==> config.mk <==
export PLATFORM = ihp-sg13g2
export DESIGN_NAME = sopc_bus_arbiter_flat
export DESIGN_NICKNAME = d
export VERILOG_FILES = /design/src/rtl/sopc_bus_arbiter_if.sv /design/src/rtl/sopc_bus_arbiter.sv /design/src/flat_wrapper.sv
export SDC_FILE = /design/constraint.sdc
export NUM_CORES = 1
export LEC_CHECK = 0
export BUFFER_PORTS_ARGS = -buffer_cell sg13g2_buf_2
export CORE_ASPECT_RATIO = 1.5
export CORE_UTILIZATION = 53
export DETAILED_ROUTE_END_ITERATION = 6
export PLACE_DENSITY = 0.88
export SKIP_CTS_REPAIR_TIMING = 1
export SYNTH_ARGS = -nofsm -noshare
export SYNTH_HDL_FRONTEND = slang
export SYNTH_SLANG_ARGS = --single-unit
==> constraint.sdc <==
create_clock -name clk -period 2.46 [get_ports clk]
set_clock_uncertainty 0.2 [all_clocks]
set_input_delay 0.492 -clock clk [delete_from_list [all_inputs] [get_ports clk]]
set_output_delay 0.492 -clock clk [all_outputs]
set_load 0.01 [all_outputs]
==> src/rtl/sopc_bus_arbiter_if.sv <==
// Bus bundle between the requesting masters, the arbiter and the single memory port.
// The slave modport is the arbiter's view; the master modport is the environment's view.
interface sopc_bus_arbiter_if #(
    parameter int NUM_MASTERS = 2,
    parameter int ADDR_WIDTH  = 32,
    parameter int DATA_WIDTH  = 32
);
    logic [NUM_MASTERS-1:0]              m_req;
    logic [NUM_MASTERS-1:0]              m_we;
    logic [NUM_MASTERS*ADDR_WIDTH-1:0]   m_addr;
    logic [NUM_MASTERS*DATA_WIDTH-1:0]   m_wdata;
    logic [NUM_MASTERS*DATA_WIDTH/8-1:0] m_be;
    logic [NUM_MASTERS-1:0]              m_gnt;
    logic [NUM_MASTERS-1:0]              m_rvalid;
    logic [DATA_WIDTH-1:0]               m_rdata;
    logic                                mem_ce;
    logic                                mem_we;
    logic [ADDR_WIDTH-1:0]               mem_addr;
    logic [DATA_WIDTH-1:0]               mem_wdata;
    logic [DATA_WIDTH/8-1:0]             mem_be;
    logic [DATA_WIDTH-1:0]               mem_rdata;

    modport slave (
        input  m_req, m_we, m_addr, m_wdata, m_be, mem_rdata,
        output m_gnt, m_rvalid, m_rdata, mem_ce, mem_we, mem_addr, mem_wdata, mem_be
    );

    modport master (
        output m_req, m_we, m_addr, m_wdata, m_be, mem_rdata,
        input  m_gnt, m_rvalid, m_rdata, mem_ce, mem_we, mem_addr, mem_wdata, mem_be
    );
endinterface

==> src/rtl/sopc_bus_arbiter.sv <==
// Round-robin arbiter sharing one memory port among NUM_MASTERS requesters,
// one transaction at a time through IDLE -> ISSUE -> (WAIT for reads) -> IDLE.
module sopc_bus_arbiter #(
    parameter int NUM_MASTERS = 2,
    parameter int ADDR_WIDTH  = 32,
    parameter int DATA_WIDTH  = 32,
    parameter int MEM_LATENCY = 1
) (
    input  logic              clk,
    input  logic              rst,
    sopc_bus_arbiter_if.slave bus
);
    localparam int BE_WIDTH = DATA_WIDTH / 8;
    localparam int IDX_W    = $clog2(NUM_MASTERS);
    localparam int CNT_W    = 2;

    typedef enum logic [1:0] {IDLE, ISSUE, WAIT} state_t;

    state_t                 state, state_nxt;
    logic [IDX_W-1:0]       last_grant, winner, pick, idx;
    logic                   pick_valid;
    logic                   sel_we;
    logic [ADDR_WIDTH-1:0]  sel_addr;
    logic [DATA_WIDTH-1:0]  sel_wdata;
    logic [BE_WIDTH-1:0]    sel_be;
    logic                   we_q;
    logic [ADDR_WIDTH-1:0]  addr_q;
    logic [DATA_WIDTH-1:0]  wdata_q;
    logic [BE_WIDTH-1:0]    be_q;
    logic [CNT_W-1:0]       cnt;
    logic                   wait_done;
    logic [DATA_WIDTH-1:0]  rdata_q;
    logic [NUM_MASTERS-1:0] rvalid_q;
    logic [NUM_MASTERS-1:0] win_oh;

    assign win_oh    = {{(NUM_MASTERS-1){1'b0}}, 1'b1} << winner;
    assign wait_done = (cnt == CNT_W'(MEM_LATENCY - 1));

    // First requester found scanning upward from last_grant+1 wins; its fields are muxed here.
    always_comb begin
        pick_valid = 1'b0;
        pick       = last_grant;
        idx        = '0;
        sel_we     = 1'b0;
        sel_addr   = '0;
        sel_wdata  = '0;
        sel_be     = '0;
        for (int unsigned k = 1; k <= NUM_MASTERS; k++) begin
            idx = IDX_W'((32'(last_grant) + k) % NUM_MASTERS);
            if (!pick_valid && bus.m_req[idx]) begin
                pick_valid = 1'b1;
                pick       = idx;
                sel_we     = bus.m_we[idx];
                sel_addr   = bus.m_addr[idx*ADDR_WIDTH +: ADDR_WIDTH];
                sel_wdata  = bus.m_wdata[idx*DATA_WIDTH +: DATA_WIDTH];
                sel_be     = bus.m_be[idx*BE_WIDTH +: BE_WIDTH];
            end
        end
    end

    always_comb begin
        state_nxt     = state;
        bus.mem_ce    = 1'b0;
        bus.mem_we    = 1'b0;
        bus.mem_be    = '0;
        bus.m_gnt     = '0;
        bus.mem_addr  = addr_q;
        bus.mem_wdata = wdata_q;
        bus.m_rvalid  = rvalid_q;
        bus.m_rdata   = rdata_q;
        case (state)
            IDLE: begin
                if (pick_valid) state_nxt = ISSUE;
            end
            ISSUE: begin
                bus.mem_ce = 1'b1;
                bus.mem_we = we_q;
                bus.mem_be = be_q;
                bus.m_gnt  = win_oh;
                state_nxt  = we_q ? IDLE : WAIT;
            end
            WAIT: begin
                if (wait_done) state_nxt = IDLE;
            end
            default: state_nxt = IDLE;
        endcase
    end

    always_ff @(posedge clk or negedge rst) begin
        if (!rst) begin
            state      <= IDLE;
            last_grant <= IDX_W'(NUM_MASTERS - 1);
            winner     <= '0;
            we_q       <= 1'b0;
            addr_q     <= '0;
            wdata_q    <= '0;
            be_q       <= '0;
            cnt        <= '0;
            rdata_q    <= '0;
            rvalid_q   <= '0;
        end else begin
            state    <= state_nxt;
            rvalid_q <= '0;
            case (state)
                IDLE: begin
                    if (pick_valid) begin
                        winner  <= pick;
                        we_q    <= sel_we;
                        addr_q  <= sel_addr;
                        wdata_q <= sel_wdata;
                        be_q    <= sel_be;
                    end
                end
                ISSUE: begin
                    last_grant <= winner;
                    cnt        <= '0;
                end
                WAIT: begin
                    // Sample lands MEM_LATENCY cycles after ISSUE; the pulse appears the cycle after.
                    if (wait_done) begin
                        rdata_q  <= bus.mem_rdata;
                        rvalid_q <= win_oh;
                    end else begin
                        cnt <= cnt + 1'b1;
                    end
                end
                default: ;
            endcase
        end
    end
endmodule

==> src/flat_wrapper.sv <==
// flat-port wrapper written by rule: the top's interface ports become plain ports
module sopc_bus_arbiter_flat 
#(
    parameter int NUM_MASTERS = 2,
    parameter int ADDR_WIDTH  = 32,
    parameter int DATA_WIDTH  = 32,
    parameter int MEM_LATENCY = 1
)
  (clk, rst, bus_m_req, bus_m_we, bus_m_addr, bus_m_wdata, bus_m_be, bus_mem_rdata, bus_m_gnt, bus_m_rvalid, bus_m_rdata, bus_mem_ce, bus_mem_we, bus_mem_addr, bus_mem_wdata, bus_mem_be);
  sopc_bus_arbiter_if #(.NUM_MASTERS(NUM_MASTERS), .ADDR_WIDTH(ADDR_WIDTH), .DATA_WIDTH(DATA_WIDTH)) bus_i ();
  input  logic clk;
  input  logic rst;
  input wire logic [$bits(bus_i.m_req)-1:0] bus_m_req;
  input wire logic [$bits(bus_i.m_we)-1:0] bus_m_we;
  input wire logic [$bits(bus_i.m_addr)-1:0] bus_m_addr;
  input wire logic [$bits(bus_i.m_wdata)-1:0] bus_m_wdata;
  input wire logic [$bits(bus_i.m_be)-1:0] bus_m_be;
  input wire logic [$bits(bus_i.mem_rdata)-1:0] bus_mem_rdata;
  output wire logic [$bits(bus_i.m_gnt)-1:0] bus_m_gnt;
  output wire logic [$bits(bus_i.m_rvalid)-1:0] bus_m_rvalid;
  output wire logic [$bits(bus_i.m_rdata)-1:0] bus_m_rdata;
  output wire logic [$bits(bus_i.mem_ce)-1:0] bus_mem_ce;
  output wire logic [$bits(bus_i.mem_we)-1:0] bus_mem_we;
  output wire logic [$bits(bus_i.mem_addr)-1:0] bus_mem_addr;
  output wire logic [$bits(bus_i.mem_wdata)-1:0] bus_mem_wdata;
  output wire logic [$bits(bus_i.mem_be)-1:0] bus_mem_be;
  assign bus_i.m_req = bus_m_req;
  assign bus_i.m_we = bus_m_we;
  assign bus_i.m_addr = bus_m_addr;
  assign bus_i.m_wdata = bus_m_wdata;
  assign bus_i.m_be = bus_m_be;
  assign bus_i.mem_rdata = bus_mem_rdata;
  assign bus_m_gnt = bus_i.m_gnt;
  assign bus_m_rvalid = bus_i.m_rvalid;
  assign bus_m_rdata = bus_i.m_rdata;
  assign bus_mem_ce = bus_i.mem_ce;
  assign bus_mem_we = bus_i.mem_we;
  assign bus_mem_addr = bus_i.mem_addr;
  assign bus_mem_wdata = bus_i.mem_wdata;
  assign bus_mem_be = bus_i.mem_be;
  sopc_bus_arbiter #(.NUM_MASTERS(NUM_MASTERS), .ADDR_WIDTH(ADDR_WIDTH), .DATA_WIDTH(DATA_WIDTH), .MEM_LATENCY(MEM_LATENCY)) u_core (.clk(clk), .rst(rst), .bus(bus_i));
endmodule
==> results of run 1 <==
## state kept, by name, indices dropped and copies added, names as in the netlist
signal                cells
u_core.bus.m_rdata       32
u_core.cnt                2
u_core.state              2
u_core.bus.m_rvalid       2
u_core.bus.mem_wdata     32
u_core.be_q               4
u_core.winner             1
u_core.bus.mem_addr      32
u_core.we_q               1
u_core.last_grant         1
## metal layers
layer / vias up / GRT usage
Metal3: 176 / 0.190
Metal4: 4 / 0.00235
Metal1: 2804 / -
Metal5: - / 0
Metal2: 2624 / 0.286
## cell usage after synthesis, drive strengths merged
cell type	number	area [um2]
nor2	6	50.8
a21o	1	12.7
inv	3	16.3
a22oi	69	749
o21ai	3	27.2
nand3	2	18.1
mux2	32	581
or2	1	9.07
and2	144	1310
dfrbpq	109	5340
nand2b	9	98.0
a21oi	141	1280
buf	61	836
nand2	2	14.5
## cells by family after synthesis
family,count (synthesis)
buffers and inverters,64
DFF,109
AOI/OAI and AO/OA,214
muxes,32
and+or+nand+nor,164
## cell usage in the layout, fill, tap and decap left out, drive strengths merged
cell type / Yosys / final
a21o: 1 / 1
buf: 61 / 394
or2: 1 / 1
o21ai: 3 / 3
a21oi: 141 / 141
dfrbpq: 109 / 109
inv: 3 / 6
nand2: 2 / 2
nand3: 2 / 2
a22oi: 69 / 69
nand2b: 9 / 9
and2: 144 / 144
nor2: 6 / 6
mux2: 32 / 32
## metrics by stage
step                      total power, mW  worst slack [ns]  instances
after floorplan                      5.34              1.08        583
after global placement               6.22             0.635        899
after detailed placement             6.34             0.529        899
after CTS                            7.82             0.672        919
after global routing                 8.16             0.572        919
final                                7.80             0.697        919
## where the power goes
part	total [mW]	internal [mW]	switching, mW
Combinational	2.39	1.09	1.30
Clock	1.46	0.976	0.482
Sequential	3.95	3.62	0.332
Total	7.80	5.68	2.12
## how the worst min path moves through the flow
stage | startpoint | cells past startpoint | end
global placement | u_core.winner | 1 | u_core.bus.m_rvalid[0]
finish | u_core.winner | 1 | u_core.bus.m_rvalid[0]
CTS | u_core.winner | 1 | u_core.bus.m_rvalid[0]
floorplan | u_core.winner | 1 | u_core.bus.m_rvalid[0]
global route | u_core.winner | 1 | u_core.bus.m_rvalid[0]
detailed placement | u_core.winner | 1 | u_core.bus.m_rvalid[0]
## area by class of cell
class | instances | area share
clock inverter | 3 | 0.00121
sequential | 109 | 0.395
clock buffer | 17 | 0.0554
multi-input combinational | 410 | 0.307
inverter | 3 | 0.00121
timing repair buffer | 377 | 0.240
==> flow_summary_export.csv, run 1 <==
group,metric,value,unit
critical_path,crit_buf_inv,2,
sta,fin_hold_ws,0.0727,ns
detailed_routing,wl_metal2,13500,um
synth,synthSimpleGateAreaFrac,0.145,
synth,ys_types,20,
critical_path,r2r_end,"u_core.bus.mem_wdata[15]",
floorplan,ios,280,
sta,maxSlewViolCount,0,
power_and_ir_drop,vdd_drop_max,10.5,mV
critical_path,crit_end,"bus_mem_be[2]",
global_route,antenna_found_initial,0,
power_and_ir_drop,leakagePower,442,nW
critical_path,path_class,"reg2out",
cells_and_area,multi_input_area,0.00415,mm2
critical_path,crit_path_start_kind,"flop",
placement,portBuffers,279,
detailed_routing,via_count,5608,
synth,synth-compound-area-share,0.200,
detailed_routing,wl_metal4,962,um
critical_path,path_max_fanout,7,
critical_path,path_cells,"nand2b_1 -> inv_1 -> and2_1 -> buf_2",
critical_path,cp.arrival,1.07,ns
clocking,ctsRootBufferMaster,"buf_8",
global_route,first_global_vias,5729,
sta,min_period,1.76,ns
global_route,grt-ovfl-total,0,
sta,drv_fanout,1,
global_route,grt_max_degree,17,
clocking,clock_path_buffers,2,
sta,setup_viol,0,
critical_path,startpoint,"u_core.state[0]",
cells_and_area,n_fill_cell,877,
cells_and_area,areaGrowthSynthToFinish,30.7,%
clocking,cts_sinks,109,
job,drv_cap,0,
detailed_routing,dr.pass1.iters,5,
synth,syn_avg_cell_area,17.7,um2
cells_and_area,final_layout_size_suffix_gt1_frac,0.331,
critical_path,reg2regPathDepth,6,
clocking,h-tree-depth,4,
power_and_ir_drop,power_density,577,mW/mm2
critical_path,r2r_slack,0.99,ns
critical_path,cp_slowest_stage_delay,0.24,ns
outcome,status,"finished with violations",
detailed_routing,wl_per_cell,29.5,um
floorplan,floorplan.initialDensity,0.547,
outcome,violations,"fanout limit",
synth,postSynthCellCount,583,
detailed_routing,wl_metal3,12600,um
clocking,numCtsBuffers,17,
synth,synth_seq_area_share,0.517,
cells_and_area,antennaDiodeCount,0,
global_route,grt_pass1_wl,40300,um
floorplan,core_area,0.0189,mm2
detailed_routing,routed_wl,27100,um
synth,synth_comb_area_leader,"compound AO/OA/AOI/OAI gates",
sta,worstMarginPinSlew,0.235,ns
clocking,clk_pin_slew,0.03,ns
detailed_routing,highest_layer,"Metal5",
min_path,hold_path_class,"reg2reg",
floorplan,rows,44,
synth,syn_area,0.0103,mm2
floorplan,die_area,0.0307,mm2
cells_and_area,fin_nets,1092,
synth,synth_mux_area_frac,0.0562,
synth,ys_warn_count,1,
synth,synth_nets,757,
critical_path,r2r-start,"u_core.state[0]",
cells_and_area,postLayoutCellArea,0.0135,mm2
detailed_routing,drc_errors,0,
critical_path,crit_family,"simple AND/OR/NAND/NOR gates",
cells_and_area,post-route-util,0.714,
floorplan,n_tap_cell,0,
cells_and_area,seqCellArea,0.00534,mm2
critical_path,critPathSlowestCell,"dfrbpq_1",
sta,rsz0062_at_grt,"false",
sta,tns,0,ns
critical_path,required,1.77,ns
placement,hpwl,22900,um
sta,hold_viol,0,
floorplan,die_width,149,um
clocking,clock_latency,0.29,ns
synth,synth_seq_cells,109,
detailed_routing,via_per_inst,6.10,
global_route,track_usage,0.117,
sta,slew_headroom,0.906,
critical_path,crit_cells,4,
sta,fmax,567,MHz
sta,fin_crit_sh,0.717,
detailed_routing,drt_iter0_markers,435,
synth,yosys.area_share.xor_xnor,0,
placement,place_area,0.0128,mm2
floorplan,die_y,206,um
critical_path,cp-end-kind,"output port",
clocking,cts_tree,"built",
placement,place_congestion,0.638,
detailed_routing,ant_nets,0,
Note: power is estimated with default switching activity, not from simulation.
==> run 2, diff against run 1 <==
- CORE_UTILIZATION: 53 -> 49
- PLACE_DENSITY: 0.88 -> 0.82
- clock period: 2.46 -> 1.75 ns (I/O delays scaled with it)
==> flow_summary_export.csv, run 2 (synthesis results as in run 1) <==
group,metric,value,unit
sta,drv_fanout,1,
floorplan,die_y,213,um
detailed_routing,drt_iter0_markers,202,
cells_and_area,final_common_cell,"buf_2",
critical_path,crit_family,"simple AND/OR/NAND/NOR gates",
power_and_ir_drop,pwr-share-seq,0.500,
floorplan,floorplan.initialDensity,0.504,
floorplan,rows,46,
critical_path,crit_path_start_kind,"flop",
sta,tns,0,ns
cells_and_area,post-route-util,0.668,
outcome,violations,"fanout limit",
sta,setup_viol,0,
clocking,ctsRootBufferMaster,"buf_8",
critical_path,critPathSlowestCell,"dfrbpq_1",
detailed_routing,dr.pass1.iters,4,
power_and_ir_drop,power_frac_comb,0.313,
detailed_routing,via_count,5352,
critical_path,path_class,"reg2out",
global_route,grt_pass1_wl,39300,um
min_path,hold_path_class,"in2reg",
placement,dp_cells,914,
sta,min_period,1.58,ns
detailed_routing,wl_per_cell,28.4,um
clocking,clock_path_buffers,2,
critical_path,path_max_fanout,7,
cells_and_area,areaGrowthSynthToFinish,32.5,%
placement,portBuffers,279,
critical_path,r2r_end,"u_core.bus.m_rdata[18]",
critical_path,r2r_slack,0.37,ns
sta,slew_headroom,0.915,
critical_path,reg2regPathDepth,5,
detailed_routing,drc_errors,0,
global_route,grt-ovfl-total,0,
clocking,cts_sinks,109,
placement,place_congestion,0.590,
critical_path,cp.arrival,1.03,ns
cells_and_area,final_layout_size_suffix_gt1_frac,0.346,
critical_path,crit_cells,4,
cells_and_area,stdcell_count,934,
clocking,clk_pin_slew,0.03,ns
floorplan,die_width,154,um
placement,hpwl,22300,um
critical_path,r2r-start,"u_core.state[0]",
power_and_ir_drop,netSwitchingFraction,0.268,
job,drv_cap,0,
critical_path,path_cells,"nand2b_1 -> inv_1 -> and2_1 -> buf_2",
power_and_ir_drop,power_density,803,mW/mm2
cells_and_area,n_fill_cell,1061,
power_and_ir_drop,pwr-share-clk,0.188,
global_route,first_global_vias,5544,
clocking,numCtsBuffers,17,
clocking,h-tree-depth,4,
detailed_routing,ant_nets,0,
sta,worstMarginPinSlew,0.212,ns
power_and_ir_drop,leakagePower,521,nW
sta,fin_crit_sh,0.905,
floorplan,ios,280,
critical_path,crit_end,"bus_mem_be[2]",
power_and_ir_drop,p_sw,2.95,mW
power_and_ir_drop,vdd_drop_max,12.2,mV
sta,fin_hold_ws,0.0488,ns
cells_and_area,fin_nets,1107,
critical_path,required,1.20,ns
cells_and_area,seqCellArea,0.00534,mm2
cells_and_area,antennaDiodeCount,0,
critical_path,startpoint,"u_core.state[1]",
sta,fmax,631,MHz
detailed_routing,via_per_inst,5.73,
cells_and_area,layout_common_cells,"buf_2, and2_1, a21oi_1, dfrbpq_1, buf_1",
global_route,track_usage,0.107,
critical_path,cp_slowest_stage_delay,0.21,ns
floorplan,die_area,0.0327,mm2
detailed_routing,routed_wl,26500,um
cells_and_area,multi_input_area,0.00415,mm2
sta,maxSlewViolCount,0,
clocking,clock_latency,0.29,ns
power_and_ir_drop,power.internal,8.06,mW
global_route,grt_max_degree,17,
outcome,status,"finished with violations",
sta,rsz0062_at_grt,"false",
critical_path,crit_buf_inv,2,
critical_path,cp-end-kind,"output port",
clocking,cts_tree,"built",
sta,hold_viol,0,
floorplan,n_tap_cell,0,
global_route,antenna_found_initial,0,
floorplan,core_area,0.0205,mm2
-- run 2: cell types whose count changed in the layout (fill, tap and decap cells not counted) --
cell   before  now
buf_4       0    3
buf_2     282  296
buf_8       1    3
buf_1      95   91
-- run 2: cell type report --
cell class	instances	share of cell area
Sequential cell	109	0.390
Inverter	3	0.00119
Timing Repair Buffer	392	0.251
Clock buffer	17	0.0547
Clock inverter	3	0.00119
Multi-Input combinational cell	410	0.303
-- run 2: worst reg2reg max path, stage delays in order (launching register included) --
cell      delay (ns)
dfrbpq_1        0.22
nand2b_2        0.13
nand2b_2        0.14
buf_4           0.15
buf_1           0.21
mux2_1          0.21
-- run 2: layer usage --
| layer | vias to the layer above | track usage | wire length [um] |
|---|---|---|---|
| Metal1 | 2836 | - | - |
| Metal2 | 2409 | 0.267 | 13700 |
| Metal3 | 107 | 0.173 | 12300 |
| Metal4 | 0 | 0 | 599 |
| Metal5 | - | 0 | 0 |
-- run 2: through the flow --
step,area [um2],setup WS (ns),power [mW]
after floorplan,10300,0.514,7.51
after global placement,12900,0.250,8.89
after detailed placement,12900,0.230,8.97
after CTS,13700,0.133,11.1
after global routing,13700,0.0507,11.5
final,13700,0.166,11.0
-- run 2: power groups by stage --
stage               logic [mW]  clock network [mW]  registers [mW]
floorplan                 1.84                   0            5.66
global placement          3.39                   0            5.50
detailed placement        3.46                   0            5.52
CTS                       3.47                2.09            5.51
global route              3.77                2.17            5.59
finish                    3.44                2.06            5.50
-- run 2: worst min path at each step --
stage                 startpoint  cells after the start                      to  slack [ns]
2_1_floorplan      u_core.winner                      1  u_core.bus.m_rvalid[0]        0.04
3_3_place_gp       u_core.winner                      1  u_core.bus.m_rvalid[0]        0.06
3_5_place_dp       u_core.winner                      1  u_core.bus.m_rvalid[0]        0.07
4_1_cts        bus_mem_rdata[30]                      2  u_core.bus.m_rdata[30]        0.03
5_1_grt        bus_mem_rdata[16]                      2  u_core.bus.m_rdata[16]        0.02
6_report       bus_mem_rdata[30]                      2  u_core.bus.m_rdata[30]        0.05
==> run 3, diff against run 2 <==
- CORE_UTILIZATION: 49 -> 30
- PLACE_DENSITY: 0.82 -> unset
==> flow_summary_export.csv, run 3 (synthesis results as in run 1) <==
group,metric,value,unit
global_route,first_global_vias,5856,
sta,slew_headroom,0.906,
critical_path,cp_slowest_stage_delay,0.24,ns
cells_and_area,final_layout_size_suffix_gt1_frac,0.355,
detailed_routing,dr.pass1.iters,4,
detailed_routing,wl_per_cell,30.9,um
critical_path,cp-end-kind,"output port",
power_and_ir_drop,power_density,803,mW/mm2
global_route,grt_max_degree,17,
critical_path,r2r-start,"u_core.state[0]",
power_and_ir_drop,netSwitchingFraction,0.269,
clocking,clk_pin_slew,0.03,ns
global_route,grt_pass1_wl,42600,um
clocking,cts_sinks,109,
cells_and_area,n_fill_cell,2115,
critical_path,cp.arrival,1.01,ns
critical_path,required,1.20,ns
floorplan,rows,59,
clocking,h-tree-depth,4,
sta,maxSlewViolCount,0,
sta,hold_viol,0,
global_route,track_usage,0.0772,
floorplan,ios,280,
critical_path,r2r_slack,0.39,ns
cells_and_area,seqCellArea,0.00534,mm2
floorplan,n_tap_cell,0,
placement,pre_cts_ws,0.227,ns
critical_path,crit_cells,4,
power_and_ir_drop,power_frac_comb,0.314,
sta,rsz0062_at_grt,"false",
detailed_routing,via_per_inst,5.78,
power_and_ir_drop,pwr-share-clk,0.188,
placement,place_congestion,0.574,
detailed_routing,wl_metal3,13100,um
sta,worstMarginPinSlew,0.235,ns
sta,min_period,1.56,ns
power_and_ir_drop,total_power,11.1,mW
power_and_ir_drop,leakagePower,1340,nW
critical_path,path_class,"reg2out",
critical_path,crit_family,"simple AND/OR/NAND/NOR gates",
global_route,antenna_found_initial,0,
floorplan,floorplan.initialDensity,0.307,
cells_and_area,fin_nets,1107,
job,drv_cap,0,
critical_path,crit_end,"bus_mem_be[3]",
floorplan,core_area,0.0337,mm2
floorplan,die_area,0.0490,mm2
detailed_routing,wl_metal2,15200,um
min_path,hold_start,"bus_mem_rdata[29]",
critical_path,crit_buf_inv,2,
power_and_ir_drop,p_sw,2.97,mW
cells_and_area,multi_input_area,0.00415,mm2
detailed_routing,drc_errors,0,
sta,fin_hold_ws,0.0467,ns
critical_path,reg2regPathDepth,5,
critical_path,crit_path_start_kind,"flop",
floorplan,die_width,187,um
detailed_routing,drt_iter0_markers,331,
clocking,ctsRootBufferMaster,"buf_8",
critical_path,critPathSlowestCell,"dfrbpq_1",
detailed_routing,via_count,5401,
critical_path,startpoint,"u_core.state[0]",
sta,fin_ws,0.187,ns
power_and_ir_drop,power.internal,8.09,mW
cells_and_area,antennaDiodeCount,0,
global_route,grt-ovfl-total,0,
cells_and_area,layout_common_cells,"buf_2, and2_1, a21oi_1, dfrbpq_1, buf_1",
sta,drv_fanout,1,
placement,portBuffers,279,
clocking,numCtsBuffers,17,
clocking,clock_path_buffers,2,
min_path,hold_path_class,"in2reg",
outcome,violations,"fanout limit",
sta,setup_viol,0,
critical_path,path_cells,"nand2b_1 -> inv_2 -> and2_1 -> buf_2",
sta,fin_crit_sh,0.893,
outcome,status,"finished with violations",
sta,tns,0,ns
critical_path,r2r_end,"u_core.bus.m_rdata[14]",
detailed_routing,wl_metal4,550,um
detailed_routing,routed_wl,28900,um
clocking,clock_latency,0.29,ns
floorplan,die_y,262,um
cells_and_area,areaGrowthSynthToFinish,33.3,%
detailed_routing,ant_nets,0,
power_and_ir_drop,pwr-share-seq,0.498,
critical_path,path_max_fanout,7,
sta,fmax,640,MHz
cells_and_area,final_common_cell,"buf_2",
placement,hpwl,23800,um
power_and_ir_drop,vdd_drop_max,7.12,mV
clocking,cts_tree,"built",
-- run 3: changes by cell type in the layout (fill, tap and decap cells not counted) --
cell | before | now
buf_8 | 3 | 6
buf_2 | 296 | 298
inv_1 | 6 | 5
buf_1 | 91 | 83
inv_2 | 0 | 1
buf_4 | 3 | 6
-- run 3: area by class of cell --
| type | count | area share |
|---|---|---|
| repair buffers | 392 | 0.255 |
| clock inverters | 3 | 0.00118 |
| flip-flops and latches | 109 | 0.387 |
| inverters | 3 | 0.00132 |
| clock buffers | 17 | 0.0544 |
| multi-input cells | 410 | 0.301 |
-- run 3: routing by layer --
| layer | up-vias | global-route usage | part of all wire |
|---|---|---|---|
| Metal4 | 7 | 0 | 0.019 |
| Metal1 | 2843 | - | - |
| Metal2 | 2465 | 0.193 | 0.53 |
| Metal5 | - | 0 | 0.00083 |
| Metal3 | 86 | 0.122 | 0.45 |
-- run 3: how the worst min path moves through the flow --
stage	to	slack (ns)	cells after the start
after global placement	u_core.bus.m_rvalid[0]	0.05	1
after floorplan	u_core.bus.m_rvalid[0]	0.04	1
after global routing	u_core.bus.m_rdata[29]	0.01	2
final	u_core.bus.m_rdata[29]	0.05	2
after CTS	u_core.bus.m_rdata[29]	0.02	2
after detailed placement	u_core.bus.m_rvalid[0]	0.05	1
-- run 3: stage by stage --
step,instance area [um2],cells,util
floorplan,10300,583,-
global placement,13000,913,0.386
detailed placement,13000,914,0.386
CTS,13800,934,0.409
global route,13800,934,0.409
finish,13800,934,0.409
-- run 3: worst reg2reg max path, delay by kind of cell, from the launching register on --
family,cells,stage delay (ns)
muxes,1,0.16
DFF,1,0.22
and+or+nand+nor,2,0.38
buffers and inverters,2,0.28
-- run 3: power by group through the flow --
stage / combinational [mW] / clock (mW) / sequential, mW
floorplan: 1.84 / 0 / 5.66
global placement: 3.50 / 0 / 5.53
detailed placement: 3.53 / 0 / 5.53
CTS: 3.54 / 2.14 / 5.52
global route: 3.86 / 2.23 / 5.61
finish: 3.47 / 2.08 / 5.51
